--- config.mk ---
export PLATFORM = asap7
export DESIGN_NAME = cache_ctrl
export DESIGN_NICKNAME = d
export VERILOG_FILES = /design/src/rtl/cache_ctrl_pkg.sv /design/src/rtl/cache_line_store.sv /design/src/rtl/cache_ctrl.sv
export SDC_FILE = /design/constraint.sdc
export NUM_CORES = 1
export LEC_CHECK = 0
export BUFFER_PORTS_ARGS = -buffer_cell BUFx2_ASAP7_75t_R
export CORE_MARGIN = 2
export CORE_UTILIZATION = 25
export CORNER = WC
export DETAILED_ROUTE_END_ITERATION = 6
export PLACE_DENSITY_LB_ADDON = 0.15
export SLEW_MARGIN = 20
export SYNTH_ARGS = -nofsm -noshare
export SYNTH_HDL_FRONTEND = slang
export SYNTH_SLANG_ARGS = --single-unit
--- constraint.sdc ---
# times in ps, capacitances in fF
create_clock -name clk -period 865 [get_ports clk]
set_input_delay 129.75 -clock clk [delete_from_list [all_inputs] [get_ports clk]]
set_output_delay 129.75 -clock clk [all_outputs]
set_load 10 [all_outputs]
--- src/rtl/cache_ctrl_pkg.sv ---
// Shared types, widths and helpers for the direct-mapped write-through cache controller.
package cache_ctrl_pkg;

  localparam int unsigned ADDR_WIDTH      = 10;
  localparam int unsigned DATA_WIDTH      = 16;
  localparam int unsigned INDEX_WIDTH     = 4;
  localparam int unsigned DEF_MEM_LATENCY = 2;
  localparam int unsigned CNT_WIDTH       = 4;
  localparam int unsigned STAT_WIDTH      = 16;

  function automatic int unsigned tag_width(input int unsigned aw, input int unsigned iw);
    return aw - iw;
  endfunction

  function automatic int unsigned line_count(input int unsigned iw);
    return 32'd1 << iw;
  endfunction

  localparam int unsigned TAG_WIDTH = tag_width(ADDR_WIDTH, INDEX_WIDTH);
  localparam int unsigned LINES     = line_count(INDEX_WIDTH);

  typedef enum logic [2:0] {
    IDLE,
    COMPARE,
    MEM_RD,
    FILL,
    WR_THRU
  } state_t;

  typedef struct packed {
    logic                  write;
    logic [ADDR_WIDTH-1:0] addr;
    logic [DATA_WIDTH-1:0] wdata;
  } req_t;

endpackage

--- src/rtl/cache_line_store.sv ---
// Tag/valid/data arrays: combinational read by index, synchronous single write port.
module cache_line_store
  import cache_ctrl_pkg::*;
(
  input  logic                   clk,
  input  logic                   rst_n,
  input  logic [INDEX_WIDTH-1:0] rd_index,
  output logic                   rd_valid_c,
  output logic [TAG_WIDTH-1:0]   rd_tag_c,
  output logic [DATA_WIDTH-1:0]  rd_data_c,
  input  logic                   wr_en,
  input  logic [INDEX_WIDTH-1:0] wr_index,
  input  logic [TAG_WIDTH-1:0]   wr_tag,
  input  logic [DATA_WIDTH-1:0]  wr_data
);

  logic [LINES-1:0]      valid;
  logic [TAG_WIDTH-1:0]  tags [LINES];
  logic [DATA_WIDTH-1:0] data [LINES];

  // Only valid bits need reset; tag/data are qualified by valid.
  always_ff @(posedge clk or negedge rst_n) begin
    if (!rst_n) begin
      valid <= '0;
    end else if (wr_en) begin
      valid[wr_index] <= 1'b1;
    end
  end

  always_ff @(posedge clk) begin
    if (wr_en) begin
      tags[wr_index] <= wr_tag;
      data[wr_index] <= wr_data;
    end
  end

  assign rd_valid_c = valid[rd_index];
  assign rd_tag_c   = tags[rd_index];
  assign rd_data_c  = data[rd_index];

endmodule

--- src/rtl/cache_ctrl.sv ---
// Direct-mapped write-through cache controller with single outstanding request.
// Optional hit/miss counters enabled by defining CACHE_CTRL_STATS_EN.
module cache_ctrl
  import cache_ctrl_pkg::*;
#(
  parameter int unsigned MEM_LATENCY = DEF_MEM_LATENCY
) (
  input  logic                  clk,
  input  logic                  rst_n,
  input  logic                  req_valid,
  output logic                  req_ready,
  input  logic                  req_write,
  input  logic [ADDR_WIDTH-1:0] req_addr,
  input  logic [DATA_WIDTH-1:0] req_wdata,
  output logic                  resp_valid,
  output logic [DATA_WIDTH-1:0] resp_rdata,
  output logic [ADDR_WIDTH-1:0] mem_addr,
  output logic [DATA_WIDTH-1:0] mem_wdata,
  input  logic [DATA_WIDTH-1:0] mem_rdata,
  output logic                  mem_we,
  output logic                  mem_oe
`ifdef CACHE_CTRL_STATS_EN
  ,
  output logic [STAT_WIDTH-1:0] stat_hits,
  output logic [STAT_WIDTH-1:0] stat_misses
`endif
);

  state_t                state;
  req_t                  req;
  logic [CNT_WIDTH-1:0]  cnt;
  logic [DATA_WIDTH-1:0] fill_data;

  logic                   rd_valid_c;
  logic [TAG_WIDTH-1:0]   rd_tag_c;
  logic [DATA_WIDTH-1:0]  rd_data_c;
  logic [INDEX_WIDTH-1:0] index_c;
  logic [TAG_WIDTH-1:0]   tag_c;
  logic                   hit_c;
  logic                   line_we_c;
  logic [DATA_WIDTH-1:0]  line_wdata_c;

  assign index_c = req.addr[INDEX_WIDTH-1:0];
  assign tag_c   = req.addr[ADDR_WIDTH-1:INDEX_WIDTH];
  assign hit_c   = rd_valid_c && (rd_tag_c == tag_c);

  // Fills always allocate; stores only refresh a line they already hit.
  assign line_we_c    = (state == FILL) || ((state == WR_THRU) && hit_c);
  assign line_wdata_c = (state == FILL) ? fill_data : req.wdata;

  cache_line_store u_store (
    .clk        (clk),
    .rst_n      (rst_n),
    .rd_index   (index_c),
    .rd_valid_c (rd_valid_c),
    .rd_tag_c   (rd_tag_c),
    .rd_data_c  (rd_data_c),
    .wr_en      (line_we_c),
    .wr_index   (index_c),
    .wr_tag     (tag_c),
    .wr_data    (line_wdata_c)
  );

  always_ff @(posedge clk or negedge rst_n) begin
    if (!rst_n) begin
      state      <= IDLE;
      req        <= '0;
      cnt        <= '0;
      fill_data  <= '0;
      req_ready  <= 1'b1;
      resp_valid <= 1'b0;
      resp_rdata <= '0;
      mem_addr   <= '0;
      mem_wdata  <= '0;
      mem_we     <= 1'b0;
      mem_oe     <= 1'b0;
`ifdef CACHE_CTRL_STATS_EN
      stat_hits   <= '0;
      stat_misses <= '0;
`endif
    end else begin
      resp_valid <= 1'b0;
      mem_we     <= 1'b0;
      case (state)
        IDLE: begin
          if (req_valid && req_ready) begin
            req       <= '{write: req_write, addr: req_addr, wdata: req_wdata};
            req_ready <= 1'b0;
            state     <= COMPARE;
          end
        end
        COMPARE: begin
`ifdef CACHE_CTRL_STATS_EN
          if (hit_c) begin
            if (stat_hits != '1) stat_hits <= stat_hits + STAT_WIDTH'(1);
          end else begin
            if (stat_misses != '1) stat_misses <= stat_misses + STAT_WIDTH'(1);
          end
`endif
          if (req.write) begin
            // Write strobe and completion pulse are issued together.
            mem_we     <= 1'b1;
            mem_addr   <= req.addr;
            mem_wdata  <= req.wdata;
            resp_valid <= 1'b1;
            state      <= WR_THRU;
          end else if (hit_c) begin
            resp_valid <= 1'b1;
            resp_rdata <= rd_data_c;
            req_ready  <= 1'b1;
            state      <= IDLE;
          end else begin
            cnt   <= CNT_WIDTH'(MEM_LATENCY - 1);
            state <= MEM_RD;
          end
        end
        MEM_RD: begin
          // First cycle raises mem_oe; then count down the memory latency.
          if (!mem_oe) begin
            mem_oe   <= 1'b1;
            mem_addr <= req.addr;
          end else if (cnt == '0) begin
            fill_data <= mem_rdata;
            mem_oe    <= 1'b0;
            state     <= FILL;
          end else begin
            cnt <= cnt - CNT_WIDTH'(1);
          end
        end
        FILL: begin
          resp_valid <= 1'b1;
          resp_rdata <= fill_data;
          req_ready  <= 1'b1;
          state      <= IDLE;
        end
        WR_THRU: begin
          req_ready <= 1'b1;
          state     <= IDLE;
        end
        default: begin
          req_ready <= 1'b1;
          state     <= IDLE;
        end
      endcase
    end
  end

endmodule

==> results of run 1 <==
## timing repair
action	CTS	global route
hold buffers	7	11
setup buffers	0	0
hold endpoints to repair	7	11
## state kept, by name, indices dropped and copies added (netlist names)
name and cells:
u_store.data 256, u_store.tags 96, req 23, fill_data 16, mem_wdata 16, resp_rdata 16, u_store.valid 16, mem_addr 10
cnt 4, index_c 4, state 3, mem_oe 1, mem_we 1, req_ready 1, resp_valid 1
## through the flow
stage	instance area (µm²)	setup WS, ps
after detailed placement	330	54.2
after CTS	343	38.4
final	345	36.8
after global placement	329	63.5
after floorplan	321	182
after global routing	345	5.65
## worst register-to-register path: stages, from the launching register on
cell and delay (ps):
DFFASRHQNx1 96, BUFx3 59, BUFx5 69, NAND2x1 25
OA211x2 58, OA211x2 50, AO21x1 36, OR4x1 62
AND5x2 53, AO32x2 74, BUFx5 76, NAND2x1 112
AOI22x1 39
## cells in the mapped netlist (23+ instances only)
| cell | count | share of area [%] |
|---|---|---|
| BUFx2 | 120 | 2.8 |
| OAI22x1 | 256 | 12 |
| INVx1 | 224 | 3.1 |
| OA211x2 | 172 | 6.3 |
| DFFHQNx1 | 352 | 32 |
| OAI21x1 | 27 | 1.0 |
| NAND2x1 | 260 | 7.2 |
| NOR2x1 | 38 | 1.1 |
| AND2x2 | 54 | 1.5 |
| AOI21x1 | 23 | 0.85 |
| OR2x2 | 74 | 2.0 |
| AOI22x1 | 98 | 4.5 |
| DFFASRHQNx1 | 112 | 13 |
| BUFx3 | 41 | 1.1 |
| AO21x1 | 102 | 2.8 |
| OR3x1 | 76 | 2.1 |
| AND3x1 | 32 | 0.89 |
| OA21x2 | 63 | 2.0 |
## worst paths after layout
check                                           end  slack, ps  cells past startpoint
min in group asynchronous                  state[0]         18                      1
worst max-delay path            u_store.tags[12][3]         37                     12
worst max register to register  u_store.tags[12][3]         37                     12
worst min-delay path                        req[23]         11                      2
max in group asynchronous             resp_rdata[1]        618                      2
worst min register to register   u_store.data[7][6]         77                      1
## per-layer routing
metal  vias up  GRT usage [%]
M1        7843              -
M2       12727           17.0
M3         918           12.9
M4          97           1.22
M5           0          0.971
M6           0              0
M7           -              0
## power breakdown
part	internal, mW	switching [mW]	total, mW
clock	0.221	0.190	0.412
sequential	0.854	0.158	1.01
combinational	0.489	0.640	1.13
total	1.56	0.988	2.56
## area by class of cell
class	count	area (µm²)
fill	5408	910
multi-input combinational	1316	146
sequential	464	145
timing repair buffer	194	17.0
clock buffer	42	11.2
inverter	224	9.87
tap	328	9.56
tie	112	4.90
clock inverter	12	1.44
## logic make-up after synthesis
| logic type | count (synthesis) |
|---|---|
| and+or+nand+nor | 555 |
| buffers and inverters | 404 |
| DFF | 464 |
| AOI/OAI and AO/OA | 761 |
| other | 1 |
==> impl_metrics.tcl, run 1 <==
set metrics [dict create \
    outcome "finished clean" \
    peakVddDrop_mv 1.64 \
    dp.cells 2618 \
    yosys.area_share.simple_pct 15.7 \
    h-tree-depth 1 \
    cp_top_family "compound AO/OA/AOI/OAI gates" \
    cts-root-buf "BUFx8" \
    worstMarginPinSlew_ps 249 \
    start_util_pct 25.2 \
    final-setup-viol-count 0 \
    yosys.area_share.adder_pct 0 \
    min_from "req_addr[7]" \
    grt_setup_unrepaired "false" \
    start_kind "register" \
    first_global_vias 18581 \
    cts_tree "built" \
    dieArea_mm2 0.00157 \
    dp_hpwl_mm 6.12 \
    ys.flop_type "DFFHQNx1" \
    m2Wirelength_mm 4.11 \
    die_w_um 39.6 \
    final_nets 2387 \
    critPathBufInv 3 \
    p_leak_nw 3720 \
    max_slew_margin_pct 22.3 \
    slew_viol_final 0 \
    ant_nets 0 \
    synth_compound_area_share_pct 30.3 \
    core_area_mm2 0.00125 \
    synth_comb_area_leader "compound AO/OA/AOI/OAI gates" \
    cts.path.max_buffers 3 \
    layout_min_cycle_time_ps 828 \
    synth_xor_area_share_pct 0 \
    critPathMaxFanout 28 \
    crit_path_top_delay_cell "NAND2x1" \
    synth_cell_type_count 37 \
    area_delta_synth_final_pct 8.99 \
    grt_max_degree 93 \
    cp.arrival_ps 962 \
    vias 21585 \
    synth-seq-area-share_pct 45.9 \
    drtIter0Drc 434 \
    route.m3.wl_mm 4.18 \
    crit_required_ps 999 \
    routed.top_layer "M5" \
    path_cells "BUFx3 > BUFx5 > NAND2x1 > OA211x2 > OA211x2 > AO21x1 > OR4x1 > AND5x2 > AO32x2 > BUFx5 > NAND2x1 > AOI22x1" \
    critPathLaunch "index_c[1]" \
    cts_resized 0 \
    grt_pass1_wl_mm 12.7 \
    r2r-start "index_c[1]" \
    clk_pin_slew_ps 27 \
    wire_per_inst_um 3.34 \
    min_period_over_period_pct 95.7 \
    final_hold_viol_count 0 \
    finalHoldWorstSlack_ps 11.2 \
    cts_made_buffers 29 \
    num_io_pins 92 \
    layout-drive-gt1-share_pct 26.9 \
    finalWirelength_mm 8.99 \
    fin_worst_skew_ps 19.6 \
    most-common-layout-cells "DFFHQNx1, NAND2x1, OAI22x1" \
    final_common_cell "DFFHQNx1" \
    num_rows 131 \
    gp_congestion 0.565 \
    antenna_cells 0 \
    synth_area_um2 316 \
    power_density_mw_per_mm2 7420 \
    totalPowerFinal_mw 2.56 \
    final_cells 2692 \
    firstDrtPassIters 4 \
    cts_sinks 464 \
    setup_tns_ps 0 \
    die_h_um 39.6 \
    syn_inst 2185 \
    maxCapViolCount 0 \
    insertion_delay_ps 153 \
    syn-mean-instance-area_um2 0.145 \
    worst_setup_path_end_kind "register" \
    yosysWarnings 1 \
    grt_overflow 0 \
    via_per_inst 8.02 \
    ys_seq_elements 464 \
    final_core_util_pct 27.5 \
    grtUsageTotal_pct 6.61 \
    ys_async_sr_fraction_pct 24.1 \
    max_stage_delay_ps 103 \
    io_buffers 91 \
    max_clock_freq_mhz 1210 \
    drc 0 \
    route.m4.wl_um 542 \
    critPathKind "reg -> reg" \
    min_path_type "in -> reg" \
]
Power figures use the tool's default switching activity.
==> run 2: changes to the inputs <==
--- a/config.mk
+++ b/config.mk
@@ -9,6 +9,7 @@
 export CORE_MARGIN = 2
 export CORE_UTILIZATION = 25
 export CORNER = WC
+export CTS_BUF_LIST = BUFx2_ASAP7_75t_R
 export DETAILED_ROUTE_END_ITERATION = 6
 export PLACE_DENSITY_LB_ADDON = 0.15
 export SLEW_MARGIN = 20
==> run 2 against run 1 <==
- sequential power about the same
- clock skew grew 2.8 ps
- total power is 3.7% lower
- global-route usage up 0.21 points
- first-iteration DRC count is 6.7% lower
- largest cell class unchanged
==> impl_metrics.tcl, run 2 (synthesized netlist as in run 1, its figures left out) <==
set metrics [dict create \
    totalPowerFinal_mw 2.46 \
    final_common_cell "BUFx2" \
    reg2reg_to "u_store.tags[12][1]" \
    multi_input_area_um2 146 \
    max_clock_freq_mhz 1200 \
    grt_setup_unrepaired "false" \
    p_leak_nw 3710 \
    reg2reg_slack_ps 33 \
    num_io_pins 92 \
    reg_top3 "u_store.data: 256 flops, u_store.tags: 96 flops, req: 23 flops" \
    firstDrtPassIters 4 \
    max_slew_margin_pct 23.2 \
    reg2regPathDepth 12 \
    cts_made_buffers 86 \
    critPathBufInv 3 \
    die_w_um 39.6 \
    final_cell_area_um2 351 \
    dieArea_mm2 0.00157 \
    cts_tree "built" \
    layout_min_cycle_time_ps 832 \
    area_delta_synth_final_pct 11.1 \
    final-setup-viol-count 0 \
    cts.path.max_buffers 3 \
    via_per_inst 7.72 \
    layout-drive-gt1-share_pct 32.9 \
    switching_share_pct 40.2 \
    critPathLaunch "index_c[1]" \
    critPathKind "reg -> reg" \
    grt_overflow 0 \
    dp.cells 2618 \
    h-tree-depth 3 \
    cts-root-buf "BUFx2" \
    outcome "finished clean" \
    r2r-start "index_c[1]" \
    setup_tns_ps 0 \
    power_frac_clock_pct 12.6 \
    filler_cell_count 5557 \
    grt_max_degree 93 \
    combPwrFrac_pct 46.4 \
    start_kind "register" \
    grtUsageTotal_pct 6.82 \
    dp_hpwl_mm 6.12 \
    power_density_mw_per_mm2 7000 \
    drtIter0Drc 405 \
    maxCapViolCount 0 \
    antenna_cells 0 \
    largest_reg_flops 256 \
    seqPwrFrac_pct 41.0 \
    seqCellArea_um2 145 \
    cp_top_family "compound AO/OA/AOI/OAI gates" \
    wire_per_inst_um 3.16 \
    worst_setup_path_end_kind "register" \
    fin_worst_skew_ps 22.4 \
    core_area_mm2 0.00125 \
    cp-endpoint "u_store.tags[12][1]" \
    vias 22441 \
    peakVddDrop_mv 1.70 \
    crit_path_top_delay_cell "NAND2x1" \
    most-common-layout-cells "BUFx2, DFFHQNx1, NAND2x1" \
    clk_pin_slew_ps 43 \
    drc 0 \
    critPathMaxFanout 28 \
    min_period_over_period_pct 96.2 \
    crit_required_ps 1034 \
    min_path_type "in -> reg" \
    worstMarginPinSlew_ps 246 \
    regMostFlops "u_store.data" \
    insertion_delay_ps 187 \
    slew_viol_final 0 \
    final_cells 2907 \
    internal_power_mw 1.47 \
    finalWirelength_mm 9.17 \
    cts_sinks 464 \
    die_h_um 39.6 \
    path_cells "BUFx3 > BUFx5 > NAND2x1 > OA211x2 > OA211x2 > AO21x1 > OR4x1 > AND5x2 > AO32x2 > BUFx5 > NAND2x1 > AOI22x1" \
    grt_pass1_wl_mm 13.1 \
    p_sw_uw 989 \
    place_area_um2 330 \
    num_rows 131 \
    start_util_pct 25.2 \
    ant_nets 0 \
    cp.arrival_ps 1001 \
    final_nets 2561 \
    gp_congestion 0.565 \
    cp_num_cells 12 \
    final_hold_viol_count 0 \
    max_stage_delay_ps 104 \
    first_global_vias 19612 \
    io_buffers 91 \
]
## run 2: worst reg2reg max path: stages, from the launching register on
cell	delay (ps)
DFFASRHQNx1	102
BUFx3	59
BUFx5	70
NAND2x1	25
OA211x2	58
OA211x2	50
AO21x1	36
OR4x1	62
AND5x2	54
AO32x2	75
BUFx5	76
NAND2x1	114
AOI22x1	38
## run 2: worst min path at each step
stage                              startpoint                   to  slack, ps  cells after the start
final                               req_valid            req_ready         41                      5
after global routing                req_valid            req_ready          3                      5
after CTS                       req_wdata[10]              req[10]        0.7                      4
after detailed placement  u_store.data[10][2]  u_store.data[10][2]         77                      1
after global placement     u_store.data[2][5]   u_store.data[2][5]         77                      1
after floorplan           u_store.tags[14][3]  u_store.tags[14][3]         73                      1
## run 2: per-layer routing
layer / share of wire [%] / GRT usage (%) / wire (µm)
M7: 0 / 0 / 0
M6: 0 / 0 / 0
M5: 2.3 / 1.57 / 215
M4: 6.2 / 1.37 / 573
M3: 46 / 13.1 / 4220
M2: 45 / 17.2 / 4160
## run 2: cell type report
type,count,area share [%]
inverters,224,2.81
well taps,328,2.72
repair buffers,311,7.31
multi-input cells,1316,41.4
tie cells,112,1.39
clock inverters,17,0.282
flip-flops and latches,464,41.3
clock buffers,135,2.80
## run 2: through the flow
stage	hold slack (ps)	utilization (%)	setup slack (ps)
after floorplan	73.2	-	182
after global placement	77.0	26.2	63.5
after detailed placement	77.2	26.3	54.2
after CTS	0.746	27.7	39.1
after global routing	3.31	28.0	9.61
final	41.1	28.0	32.7
## run 2: power groups by stage
stage          clock network, mW  logic (mW)  registers (mW)
2_1_floorplan                  0       0.958            1.00
3_3_place_gp                   0        1.12            1.03
3_5_place_dp                   0        1.12            1.03
4_1_cts                    0.320        1.14            1.01
5_1_grt                    0.340        1.20            1.02
6_report                   0.311        1.14            1.01
## run 2: what timing repair did
item / in CTS / in global routing
endpoints found under the hold margin: 111 / 40
hold buffers: 95 / 40
setup endpoints to repair: 0 / 0
setup buffers: 0 / 0
==> run 3: changes to the inputs <==
--- a/config.mk
+++ b/config.mk
@@ -9,7 +9,7 @@
 export CORE_MARGIN = 2
 export CORE_UTILIZATION = 25
 export CORNER = WC
-export CTS_BUF_LIST = BUFx2_ASAP7_75t_R
+export CTS_BUF_LIST = BUFx16f_ASAP7_75t_R
 export DETAILED_ROUTE_END_ITERATION = 6
 export PLACE_DENSITY_LB_ADDON = 0.15
 export SLEW_MARGIN = 20
==> run 3 against run 2 <==
- sequential power is essentially flat
- count of clock-buffer cells in the layout shrank 104
- fmax grew 0.25%
- core utilization shrank 0.70 points
- cell area shrank 2.5%
- total power grew 3.1%
- hold slack gained 2.2 ps
- first-iteration DRC count grew 17%
- highest routed layer unchanged
==> impl_metrics.tcl, run 3 (synthesized netlist as in run 1, its figures left out) <==
set metrics [dict create \
    critPathMaxFanout 28 \
    antenna_cells 0 \
    setup_tns_ps 0 \
    final-setup-viol-count 0 \
    dp_hpwl_mm 6.12 \
    clk_pin_slew_ps 25 \
    grt_pass1_wl_mm 12.7 \
    peakVddDrop_mv 1.64 \
    first_global_vias 18544 \
    hold_buffers 0 \
    wire_per_inst_um 3.36 \
    num_io_pins 92 \
    cts_made_buffers 29 \
    route.m3.wl_mm 4.17 \
    drtIter0Drc 474 \
    cts_setup_buffers 0 \
    cp.arrival_ps 930 \
    min_period_over_period_pct 96.0 \
    grt_setup_unrepaired "false" \
    final_common_cell "DFFHQNx1" \
    dp.cells 2618 \
    max_stage_delay_ps 103 \
    cts_tree "built" \
    slew_viol_final 0 \
    num_rows 131 \
    start_kind "register" \
    layout-drive-gt1-share_pct 26.1 \
    worstMarginPinSlew_ps 247 \
    ant_nets 0 \
    cts_resized 0 \
    die_w_um 39.6 \
    dieArea_mm2 0.00157 \
    critPathBufInv 3 \
    cts_sinks 464 \
    fin_worst_skew_ps 14.4 \
    firstDrtPassIters 4 \
    outcome "finished clean" \
    vias 21481 \
    layout_min_cycle_time_ps 830 \
    most-common-layout-cells "DFFHQNx1, NAND2x1, OAI22x1" \
    finalWirelength_mm 8.98 \
    m2Wirelength_mm 4.09 \
    min_path_type "in -> reg" \
    power_density_mw_per_mm2 7410 \
    max_slew_margin_pct 22.9 \
    core_area_mm2 0.00125 \
    largest_reg_flops 256 \
    max_clock_freq_mhz 1200 \
    die_h_um 39.6 \
    area_delta_synth_final_pct 8.36 \
    insertion_delay_ps 118 \
    cts-root-buf "BUFx16f" \
    path_cells "BUFx3 > BUFx5 > NAND2x1 > OA211x2 > OA211x2 > AO21x1 > OR4x1 > AND5x2 > AO32x2 > BUFx5 > NAND2x1 > AOI22x1" \
    final_cells 2674 \
    maxCapViolCount 0 \
    drc 0 \
    grtUsageTotal_pct 6.61 \
    p_leak_nw 3680 \
    crit_path_top_delay_cell "NAND2x1" \
    start_util_pct 25.2 \
    io_buffers 91 \
    final_hold_viol_count 0 \
    final_nets 2369 \
    h-tree-depth 1 \
    cp_top_family "compound AO/OA/AOI/OAI gates" \
    route.m4.wl_um 562 \
    reg_top3 "u_store.data: 256 flops, u_store.tags: 96 flops, req: 23 flops" \
    critPathKind "reg -> reg" \
    crit_required_ps 965 \
    grt_overflow 0 \
    worst_setup_path_end_kind "register" \
    via_per_inst 8.03 \
    cts.path.max_buffers 3 \
    regMostFlops "u_store.data" \
    gp_congestion 0.565 \
    grt_max_degree 93 \
]
run 3: stage by stage:
| step | utilization (%) | instance area (µm²) | setup WS [ps] | power [mW] | hold slack [ps] |
|---|---|---|---|---|---|
| floorplan | - | 321 | 182 | 1.96 | 73.2 |
| detailed placement | 26.3 | 330 | 54.2 | 2.16 | 77.2 |
| global route | 27.3 | 343 | 5.48 | 2.63 | 32.2 |
| CTS | 27.2 | 342 | 39.5 | 2.55 | 33.2 |
| global placement | 26.2 | 329 | 63.5 | 2.15 | 77.0 |
| finish | 27.3 | 343 | 34.8 | 2.54 | 43.3 |
run 3: where the power goes:
part / internal, mW / switching [mW] / total, mW
sequential: 0.854 / 0.158 / 1.01
clock: 0.201 / 0.192 / 0.394
combinational: 0.488 / 0.640 / 1.13
run 3: cell type report:
type / count / area [µm²]
Tie cell: 112 / 4.90
Clock buffer: 31 / 9.94
Multi-Input combinational cell: 1316 / 146
Clock inverter: 23 / 2.03
Tap cell: 328 / 9.56
Fill cell: 5415 / 912
Inverter: 224 / 9.87
Sequential cell: 464 / 145
Timing Repair Buffer: 176 / 15.7
run 3: worst reg2reg max path: stages (launching register included):
cell         delay (ps)
DFFASRHQNx1          95
BUFx3                59
BUFx5                70
NAND2x1              26
OA211x2              58
OA211x2              50
AO21x1               36
OR4x1                62
AND5x2               54
AO32x2               75
BUFx5                76
NAND2x1             113
AOI22x1              39
run 3: final timing paths:
check | from | to | slack [ps] | cells past startpoint
max | index_c[1] | u_store.tags[12][3] | 35 | 12
min | req_addr[1] | index_c[1] | 43 | 2
max reg2reg | index_c[1] | u_store.tags[12][3] | 35 | 12
min reg2reg | u_store.data[7][6] | u_store.data[7][6] | 77 | 1
max in group asynchronous | rst_n | resp_rdata[1] | 588 | 2
min in group asynchronous | rst_n | state[0] | 54 | 1
run 3: metal layers:
metal	GRT usage, %	share of wire [%]	vias up
M7	0	0	-
M6	0	0	0
M5	0.966	1.7	0
M4	1.26	6.3	96
M3	12.9	46	900
M2	17.0	46	12678
M1	-	-	7807
